==> src/rtl/dds_pkg.sv <==
// dds_pkg: shared widths, quarter-period offset and sequencer states for the I/Q DDS.
`default_nettype none

package dds_pkg;
  localparam int PHASE_W     = 16;
  localparam int ADDR_W      = 6;
  localparam int DATA_W      = 5;
  localparam int QUARTER_OFS = 16;

  typedef enum logic [1:0] {
    IDLE = 2'd0,
    RD_I = 2'd1,
    RD_Q = 2'd2,
    WR   = 2'd3
  } dds_state_t;
endpackage

`default_nettype wire

==> src/rtl/dds_phase_acc.sv <==
// dds_phase_acc: phase accumulator with a held tuning word; rev 1.0.
`default_nettype none

module dds_phase_acc
  import dds_pkg::*;
(
  input  logic               clk,
  input  logic               reset,
  input  logic               clear,
  input  logic               load_tune,
  input  logic               advance,
  input  logic [PHASE_W-1:0] tune,
  output logic [PHASE_W-1:0] phase
);

  logic [PHASE_W-1:0] tune_r;

  // The advance uses the tuning word held before this edge; a new word
  // loaded on the same edge only affects the following sample.
  always_ff @(posedge clk or posedge reset) begin
    if (reset) begin
      phase  <= '0;
      tune_r <= '0;
    end else begin
      if (clear) begin
        phase <= '0;
      end else if (advance) begin
        phase <= phase + tune_r;
      end
      if (load_tune) begin
        tune_r <= tune;
      end
    end
  end

endmodule

`default_nettype wire

==> src/rtl/iq_dds_ctrl.sv <==
// iq_dds_ctrl: time-multiplexes a single-port cosine ROM into registered I/Q samples; rev 1.0.
`default_nettype none

module iq_dds_ctrl
  import dds_pkg::*;
(
  input  logic               clk,
  input  logic               reset,
  input  logic               start,
  input  logic               stop,
  input  logic [PHASE_W-1:0] tune,
  output logic [ADDR_W-1:0]  rom_addr,
  input  logic [DATA_W-1:0]  rom_data,
  output logic [DATA_W-1:0]  i_data,
  output logic [DATA_W-1:0]  q_data,
  output logic               sample_valid,
  output logic               busy
);

  dds_state_t         state;
  logic               stop_pend;
  logic [DATA_W-1:0]  i_reg;
  logic [PHASE_W-1:0] phase;
  logic [ADDR_W-1:0]  addr_i;
  logic               acc_clear;
  logic               acc_load;
  logic               acc_adv;
  logic               unused_phase_lsbs;

  assign acc_clear = (state == IDLE) && start && !stop;
  assign acc_load  = acc_clear || (state == WR);
  assign acc_adv   = (state == WR);

  dds_phase_acc u_phase_acc (
    .clk       (clk),
    .reset     (reset),
    .clear     (acc_clear),
    .load_tune (acc_load),
    .advance   (acc_adv),
    .tune      (tune),
    .phase     (phase)
  );

  assign addr_i            = phase[PHASE_W-1 -: ADDR_W];
  assign unused_phase_lsbs = ^phase[PHASE_W-ADDR_W-1:0];
  assign busy              = (state != IDLE);

  // Q reads a quarter period behind I: cos(phase - 90 deg) = sin(phase).
  always_comb begin
    rom_addr = '0;
    case (state)
      RD_I:    rom_addr = addr_i;
      RD_Q:    rom_addr = addr_i - ADDR_W'(QUARTER_OFS);
      default: rom_addr = '0;
    endcase
  end

  always_ff @(posedge clk or posedge reset) begin
    if (reset) begin
      state        <= IDLE;
      stop_pend    <= 1'b0;
      i_reg        <= '0;
      i_data       <= '0;
      q_data       <= '0;
      sample_valid <= 1'b0;
    end else begin
      sample_valid <= 1'b0;
      if ((state != IDLE) && stop) begin
        stop_pend <= 1'b1;
      end
      case (state)
        IDLE: begin
          if (start && !stop) begin
            stop_pend <= 1'b0;
            state     <= RD_I;
          end
        end
        RD_I: state <= RD_Q;
        RD_Q: begin
          i_reg <= rom_data;
          state <= WR;
        end
        WR: begin
          i_data       <= i_reg;
          q_data       <= rom_data;
          sample_valid <= 1'b1;
          state        <= (stop_pend || stop) ? IDLE : RD_I;
        end
        default: state <= IDLE;
      endcase
    end
  end

endmodule

`default_nettype wire

==> config.mk <==
export PLATFORM = asap7
export DESIGN_NAME = iq_dds_ctrl
export DESIGN_NICKNAME = d
export VERILOG_FILES = /design/src/rtl/dds_pkg.sv /design/src/rtl/dds_phase_acc.sv /design/src/rtl/iq_dds_ctrl.sv
export SDC_FILE = /design/constraint.sdc
export NUM_CORES = 1
export LEC_CHECK = 0
export ABC_CLOCK_PERIOD_IN_PS = 480
export BUFFER_PORTS_ARGS = -buffer_cell BUFx2_ASAP7_75t_R
export CAP_MARGIN = 5
export CORE_MARGIN = 1.5
export CORE_UTILIZATION = 50
export CORNER = TC
export CTS_CLUSTER_DIAMETER = 8
export DETAILED_ROUTE_END_ITERATION = 7
export PLACE_DENSITY = 0.7
export SYNTH_ARGS = -nofsm -noshare
export SYNTH_HDL_FRONTEND = slang
export SYNTH_SLANG_ARGS = --single-unit
export TNS_END_PERCENT = 50
==> constraint.sdc <==
# times in ps, capacitances in fF
create_clock -name clk -period 480 [get_ports clk]
set_input_delay 24 -clock clk [delete_from_list [all_inputs] [get_ports clk]]
set_output_delay 24 -clock clk [all_outputs]
set_load 5 [all_outputs]
# ---- After elaboration in Yosys (flattened, before gate mapping)
# Index checks and enable logic that the tools add are counted.
dict set report totals {
  out_inout_bits 18
  regBits 51
  wordCells 34
}
dict set report classes {
  mux 10
  addsub 2
  n_eq_ne 4
  reduce_logical 10
}
# op n
set op_table {}
lappend op_table {{$mux 16} 2}
lappend op_table {{$add 16x16->16} 1}
lappend op_table {{$pmux 6 s2} 1}
lappend op_table {{$pmux 2 s4} 1}
lappend op_table {{$sub 6x5->6 const B} 1}
lappend op_table {{$mux 1} 5}
lappend op_table {{$eq 2x2->1 const B} 2}
lappend op_table {{$logic_and 1x1->1} 4}
lappend op_table {{$reduce_bool 2->1} 2}
lappend op_table {{$eq 2x1->1 const B} 1}
lappend op_table {{$logic_not 2->1} 1}
lappend op_table {{$logic_or 1x1->1} 2}
lappend op_table {{$mux 2} 1}
lappend op_table {{$ne 2x1->1 const B} 1}
lappend op_table {{$logic_not 1->1} 1}

# ---- Depth between registers and ports, before layout
# Gate-level depths: netlist of the first run.
dict set report depth {
  depth_word 5
  depth_mapped 9
  depth_no_buf 9
}

# ---- By module
# From an unflattened synthesis of the first run, not the netlist that was laid out.
dict set report unflattened {
  hier_cells 368
  area_unflattened_um2 50.243
}
# mod instances cells_each area_each_um2
set modules_own_cells {}
lappend modules_own_cells {dds_phase_acc 1 273 36.392}
lappend modules_own_cells {iq_dds_ctrl 1 95 13.851}

# ---- Least setup slack after synthesis of the first run
# Ideal clock, no wire load.
dict set report synth_path {
  path_kind {reg2reg}
  from {reg u_phase_acc.tune_r[0]}
  to {reg u_phase_acc.phase[14]}
  n_path_buf 0
  slack_ps 136.1
  required_time_ps 455.3
  stages_incl_launch_ff 10
  setup_time_ps 24.7
  arrival_ps 319.2
  path_cell_list {DFFASRHQNx1 > NOR2x1 > FAx1 > MAJx2 > AOI21x1 > AOI211x1 > OA221x2 > XOR2x2 > OA21x2 > OAI21x1}
}
dict set report synth_via {
  elab_chain_cells 3
}
# element line_no
set synth_rtl {}
lappend synth_rtl {{start: declaration} dds_phase_acc.sv:16} ;# logic [PHASE_W-1:0] tune_r;
lappend synth_rtl {{start signal: assignment} dds_phase_acc.sv:31} ;# tune_r <= tune;
lappend synth_rtl {{$add 16x16->16} dds_phase_acc.sv:28} ;# phase <= phase + tune_r;
lappend synth_rtl {{$mux 16} dds_phase_acc.sv:27} ;# end else if (advance) begin
lappend synth_rtl {{$mux 16} dds_phase_acc.sv:25} ;# if (clear) begin
lappend synth_rtl {{end signal: assignment} dds_phase_acc.sv:28}
lappend synth_rtl {{end: declaration} dds_phase_acc.sv:13} ;# output logic [PHASE_W-1:0] phase
# No other way between the ends. The select of a mux whose other input is x is not followed.
# A chain may end at the register's enable or synchronous reset.

# ---- Worst setup path in the final report of the first run
# Ends and elaborated chain as after synthesis.

==> results of run 1 <==
## logic make-up after synthesis
kind of cell | share of synthesized area
fa+ha+maj | 0.0287
compound gates | 0.245
xor+xnor | 0.0783
buf+inv | 0.0677
other cells | 0.000907
simple gates | 0.179
flops | 0.401
## metal layers
layer | wire [um] | track usage | part of all wire
M2 | 331 | 0.145 | 0.38
M3 | 445 | 0.138 | 0.51
M4 | 71 | 0.0150 | 0.081
M5 | 26 | 0.0206 | 0.030
M6 | 0 | 0 | 0
M7 | 0 | 0 | 0
## how the worst min path moves through the flow
stage,cells past startpoint,start,endpoint,slack [ps]
2_1_floorplan,1,tune[10],u_phase_acc.tune_r[10],32
3_3_place_gp,2,tune[11],u_phase_acc.tune_r[11],49
3_5_place_dp,2,tune[3],u_phase_acc.tune_r[3],49
4_1_cts,4,tune[6],u_phase_acc.tune_r[6],7
5_1_grt,4,tune[2],u_phase_acc.tune_r[2],3
6_report,4,tune[6],u_phase_acc.tune_r[6],8
## area by class of cell
type / count / area [sq um]
fillers: 531 / 34.2
multi-input cells: 230 / 25.6
flip-flops and latches: 51 / 19.3
repair buffers: 92 / 6.84
tie cells: 51 / 2.23
well taps: 70 / 2.04
inverters: 31 / 1.37
clock buffers: 6 / 0.569
clock inverters: 2 / 0.175
## worst register-to-register path: stages, from the launching register on
cell,delay (ps)
DFFASRHQNx1,89
NOR2x1,24
FAx1,31
MAJx2,37
AOI21x1,18
AOI211x1,42
OA221x2,50
XOR2x2,30
OA21x2,26
OAI21x1,11
## where the power goes
| part | internal, W | switching (W) |
|---|---|---|
| registers | 0.000211 | 0.0000850 |
| logic | 0.000279 | 0.000282 |
| clock network | 0.0000216 | 0.0000425 |
| total | 0.000511 | 0.000410 |
## metrics by stage
step | hold slack [ps] | util | std cells | instance area [sq um]
2_1_floorplan | 31.9 | - | 384 | 50.4
3_3_place_gp | 48.5 | 0.586 | 480 | 54.1
3_5_place_dp | 48.8 | 0.586 | 480 | 54.1
4_1_cts | 7.30 | 0.630 | 533 | 58.2
5_1_grt | 3.11 | 0.630 | 533 | 58.2
6_report | 7.87 | 0.630 | 533 | 58.2
## synthesized netlist by cell type, types with 4 or more instances
cell type | count | area (sq um)
OAI21x1 | 13 | 1.52
OR4x1 | 4 | 0.408
OA211x2 | 5 | 0.583
XOR2x2 | 10 | 1.60
OR2x2 | 11 | 0.962
OA21x2 | 30 | 3.06
AND2x2 | 13 | 1.14
INVx1 | 31 | 1.36
XNOR2x1 | 6 | 1.05
MAJx2 | 9 | 1.18
NAND2x1 | 21 | 1.84
AO21x1 | 29 | 2.54
AND3x1 | 4 | 0.350
NOR2x1 | 21 | 1.84
XNOR2x2 | 7 | 1.12
OA31x2 | 5 | 1.09
AOI21x1 | 6 | 0.700
DFFASRHQNx1 | 51 | 19.3
BUFx4f | 4 | 0.467
BUFx3 | 4 | 0.350
BUFx2 | 11 | 0.802
OR3x1 | 13 | 1.14
==> results.sh, run 1 <==
export IMPL_drtPass1Iterations=2
export IMPL_cpPeakStageDelay_ps=89
export IMPL_finalCritPeriodShare=0.792
export IMPL_r2r_cells=9
export IMPL_critPathBufInv=0
export IMPL_critPathKind="reg -> reg"
export IMPL_cp_required_ps=517
export IMPL_finalPower_w=0.000920
export IMPL_r2r_slack_ps=100
export IMPL_core_area_sq_um=92.4
export IMPL_clock_latency_ps=60
export IMPL_synth_avg_cell_area_sq_um=0.144
export IMPL_fin_skew_ps=8.22
export IMPL_cts_setup_buffers=0
export IMPL_grt_max_degree=52
export IMPL_die_area_sq_um=164
export IMPL_cts_max_path_buffers=2
export IMPL_pin_count=43
export IMPL_cp_start_kind="flop"
export IMPL_vias=3407
export IMPL_fp_row_count=35
export IMPL_tightest_slew_ps=220
export IMPL_synth_flop_cell="DFFASRHQNx1"
export IMPL_clock_fmax_ghz=2.63
export IMPL_crit_start="u_phase_acc.tune_r[0]"
export IMPL_htree_levels=2
export IMPL_dpl_hpwl_um=616
export IMPL_cp_max_fo=5
export IMPL_holdBufCountCts=45
export IMPL_rsz0062_at_grt="no"
export IMPL_die_x_um=12.8
export IMPL_worst_hold_path_type="in -> reg"
export IMPL_finalNetCount=488
export IMPL_ctsResizeCount=0
export IMPL_antenna_left=0
export IMPL_p_leak_nw=38.6
export IMPL_slew_violations=0
export IMPL_grt_pass1_wl_mm=1.44
export IMPL_path_depth=9
export IMPL_path_delay_family="compound AO/OA/AOI/OAI gates"
export IMPL_grt_overflow=0
export IMPL_wl_per_cell_um=1.64
export IMPL_floorplan_initialDensity=0.522
export IMPL_period_needed_ps=380
export IMPL_crit_path_end_kind="flop"
export IMPL_ys_ff_latch=51
export IMPL_gp_congestion=0.533
export IMPL_port_buffers=42
export IMPL_r2r_start="u_phase_acc.tune_r[0]"
export IMPL_final_setup_tns_ps=0
export IMPL_grt_usage=0.0657
export IMPL_mostFrequentLayoutCells="BUFx2, DFFASRHQNx1, TIEHIx1"
export IMPL_syn_to_final_growth_pct=20.6
export IMPL_layout_commonest_cell="BUFx2"
export IMPL_ys_seq_area_frac=0.401
export IMPL_pre_cts_ws_ps=110
export IMPL_die_height_um=12.8
export IMPL_via_per_inst=6.39
export IMPL_hold_violations=0
export IMPL_root_buffer="BUFx2"
export IMPL_numCtsBuffers=5
export IMPL_clock_sinks=51
export IMPL_p_per_area_nw_per_um2=15800
export IMPL_post_route_cells_drive_above_1_share=0.423
export IMPL_top_regs="u_phase_acc.phase (16), u_phase_acc.tune_r (16)"
export IMPL_drtIter0Drc=91
export IMPL_path_clk_slew_ps=50
export IMPL_drt_wl_total_um=874
export IMPL_cpMaxStageDelayCell="DFFASRHQNx1"
export IMPL_cts_tree="done"
export IMPL_status="finished clean"
export IMPL_postSynthCellCount=334
export IMPL_cap_violations=0
export IMPL_drc=0
export IMPL_crit_end="u_phase_acc.phase[14]"
export IMPL_setup_viol=0
export IMPL_r2r_end="u_phase_acc.phase[14]"
export IMPL_relSlewSlack=0.312
export IMPL_synth_cell_type_count=38
export IMPL_synth_area_sq_um=48.2
export IMPL_finalWorstSetupSlack_ps=99.9
export IMPL_yosysWarningCount=1
export IMPL_first_global_vias=3212
export IMPL_worstPathCellList="NOR2x1 > FAx1 > MAJx2 > AOI21x1 > AOI211x1 > OA221x2 > XOR2x2 > OA21x2 > OAI21x1"
export IMPL_async_flop_share=1.00
export IMPL_cp_arrival_ps=417
export IMPL_ir_drop_mv=5.15
export IMPL_antenna_cells=0
Note: power is estimated with default switching activity, not from simulation.
==> run 2: changes to the inputs <==
--- a/config.mk
+++ b/config.mk
@@ -5,7 +5,7 @@
 export SDC_FILE = /design/constraint.sdc
 export NUM_CORES = 1
 export LEC_CHECK = 0
-export ABC_CLOCK_PERIOD_IN_PS = 480
+export ABC_CLOCK_PERIOD_IN_PS = 370
 export BUFFER_PORTS_ARGS = -buffer_cell BUFx2_ASAP7_75t_R
 export CAP_MARGIN = 5
 export CORE_MARGIN = 1.5
==> constraint.sdc (replaced) <==
# times in ps, capacitances in fF
create_clock -name clk -period 370 [get_ports clk]
set_input_delay 18.5 -clock clk [delete_from_list [all_inputs] [get_ports clk]]
set_output_delay 18.5 -clock clk [all_outputs]
set_load 5 [all_outputs]
==> run 2 against run 1 <==
The run now ends with negative hold slack unresolved. Power increased by 36%. Count of clock-buffer cells in the layout decreased by 1. Global-route usage increased by 0.20 points. Die area unchanged. Worst setup slack got worse by 84 ps. Cell area increased by 4.3%. Clock skew decreased by 1.3 ps. Wire length increased by 2.7%. Utilization increased by 2.7 points. Sequential power increased by 22%. Critical path type unchanged. Largest power group unchanged. Highest routed layer unchanged.
==> results.sh, run 2 (synthesized netlist as in run 1, its figures left out) <==
export IMPL_ir_drop_mv=7.22
export IMPL_grt_overflow=0
export IMPL_post_route_cells_drive_above_1_share=0.458
export IMPL_die_area_sq_um=164
export IMPL_worstPathCellList="INVx1 > FAx1 > MAJx2 > AOI21x1 > AOI211x1 > OA221x2 > XOR2x2 > OA21x2 > OAI21x1"
export IMPL_finalWorstSetupSlack_ps=16.0
export IMPL_slew_violations=0
export IMPL_r2r_cells=9
export IMPL_die_height_um=12.8
export IMPL_p_per_area_nw_per_um2=20600
export IMPL_floorplan_initialDensity=0.522
export IMPL_drtIter0Drc=85
export IMPL_mostFrequentLayoutCells="BUFx2, DFFASRHQNx1, TIEHIx1"
export IMPL_drc=0
export IMPL_p_leak_nw=41.1
export IMPL_port_buffers=42
export IMPL_drt_wl_total_um=898
export IMPL_antenna_left=0
export IMPL_setup_viol=0
export IMPL_syn_to_final_growth_pct=25.7
export IMPL_worst_hold_path_type="in -> async"
export IMPL_crit_path_end_kind="flop"
export IMPL_wirelength_m2_um=353
export IMPL_r2r_slack_ps=16
export IMPL_critPathKind="reg -> reg"
export IMPL_crit_end="u_phase_acc.phase[14]"
export IMPL_drtPass1Iterations=3
export IMPL_cp_required_ps=414
export IMPL_violations="negative hold slack"
export IMPL_top_regs="u_phase_acc.phase (16), u_phase_acc.tune_r (16)"
export IMPL_relSlewSlack=0.291
export IMPL_first_global_vias=3239
export IMPL_grt_pass1_wl_mm=1.49
export IMPL_rsz0062_at_grt="no"
export IMPL_finalNetCount=518
export IMPL_cpPeakStageDelay_ps=74
export IMPL_cp_arrival_ps=398
export IMPL_core_area_sq_um=92.4
export IMPL_crit_start="u_phase_acc.tune_r[1]"
export IMPL_final_setup_tns_ps=0
export IMPL_die_x_um=12.8
export IMPL_finalPower_w=0.00125
export IMPL_period_needed_ps=354
export IMPL_m3_length_um=455
export IMPL_grt_usage=0.0677
export IMPL_layout_cells_non_filler=563
export IMPL_finalCritPeriodShare=0.957
export IMPL_gp_congestion=0.541
export IMPL_cpMaxStageDelayCell="DFFASRHQNx1"
export IMPL_layout_commonest_cell="BUFx2"
export IMPL_fin_skew_ps=6.92
export IMPL_fp_row_count=35
export IMPL_antenna_cells=0
export IMPL_wl_per_cell_um=1.60
export IMPL_grt_max_degree=52
export IMPL_clock_sinks=51
export IMPL_root_buffer="BUFx2"
export IMPL_clock_latency_ps=62
export IMPL_highest_layer="M5"
export IMPL_htree_levels=2
export IMPL_place_inst=491
export IMPL_whs_ps=-0.323
export IMPL_clock_fmax_ghz=2.82
export IMPL_dpl_hpwl_um=611
export IMPL_vias=3525
export IMPL_dpl_cell_area_sq_um=55.0
export IMPL_cts_tree="done"
export IMPL_final_area_sq_um=60.6
export IMPL_tightest_slew_ps=227
export IMPL_numCtsBuffers=5
export IMPL_hold_violations=1
export IMPL_via_per_inst=6.26
export IMPL_pre_cts_ws_ps=18.0
export IMPL_cap_violations=0
export IMPL_status="complete, but fails checks"
export IMPL_r2r_end="u_phase_acc.phase[14]"
export IMPL_cts_max_path_buffers=2
export IMPL_path_clk_slew_ps=56
export IMPL_pin_count=43
export IMPL_m4_length_um=67
export IMPL_r2r_start="u_phase_acc.tune_r[1]"
export IMPL_cp_start_kind="flop"
export IMPL_cp_max_fo=4
[run 2: cell types whose count changed in the layout (fill, tap and decap cells not counted), sizes merged]
cell     previous run  this run
CKINVDC             0         1
BUF                98       127
[run 2: worst min-delay path by stage]
stage / to / slack (ps) / startpoint / cells after the start
finish: q_data[0] / -0.3 / reset / 2
global route: i_reg[3] / 0.5 / rom_data[3] / 4
CTS: u_phase_acc.tune_r[4] / 0.4 / tune[4] / 4
detailed placement: u_phase_acc.tune_r[3] / 43 / tune[3] / 2
global placement: u_phase_acc.tune_r[11] / 43 / tune[11] / 2
floorplan: u_phase_acc.tune_r[10] / 26 / tune[10] / 1
[run 2: routing by layer]
metal / vias up / track usage
M7: - / 0
M6: 0 / 0
M5: 0 / 0.0154
M4: 25 / 0.0164
M3: 175 / 0.142
M2: 1942 / 0.154
M1: 1383 / -
[run 2: layout make-up]
type | instances | area (sq um)
fillers | 495 | 31.7
well taps | 70 | 2.04
tie cells | 51 | 2.23
repair buffers | 122 | 9.14
multi-input cells | 230 | 25.6
inverters | 31 | 1.37
clock inverters | 3 | 0.554
clock buffers | 5 | 0.365
flip-flops and latches | 51 | 19.3
[run 2: critical path: cells and delay by family (launching register included)]
kind                     cells  cell delay [ps]
XOR/XNOR                     1               29
buffers and inverters        1               24
flip-flops                   1               74
adder cells (fa/ha/maj)      2               67
AO/OA/AOI/OAI                5              141
[run 2: what timing repair did]
action,CTS,global route
gates resized for setup,0,0
endpoints found under the setup margin,0,2
hold buffers,58,5
hold endpoints to repair,28,5
setup buffers,0,1
[run 2: metrics by stage]
| stage | utilization | hold WS [ps] |
|---|---|---|
| floorplan | - | 26.4 |
| global placement | 0.596 | 43.1 |
| detailed placement | 0.596 | 43.3 |
| CTS | 0.652 | 0.375 |
| global route | 0.657 | 0.548 |
| finish | 0.657 | -0.323 |
[run 2: power by group]
group | switching [W] | internal [W]
clock | 0.0000624 | 0.0000202
combinational | 0.000403 | 0.000403
sequential | 0.0000871 | 0.000273
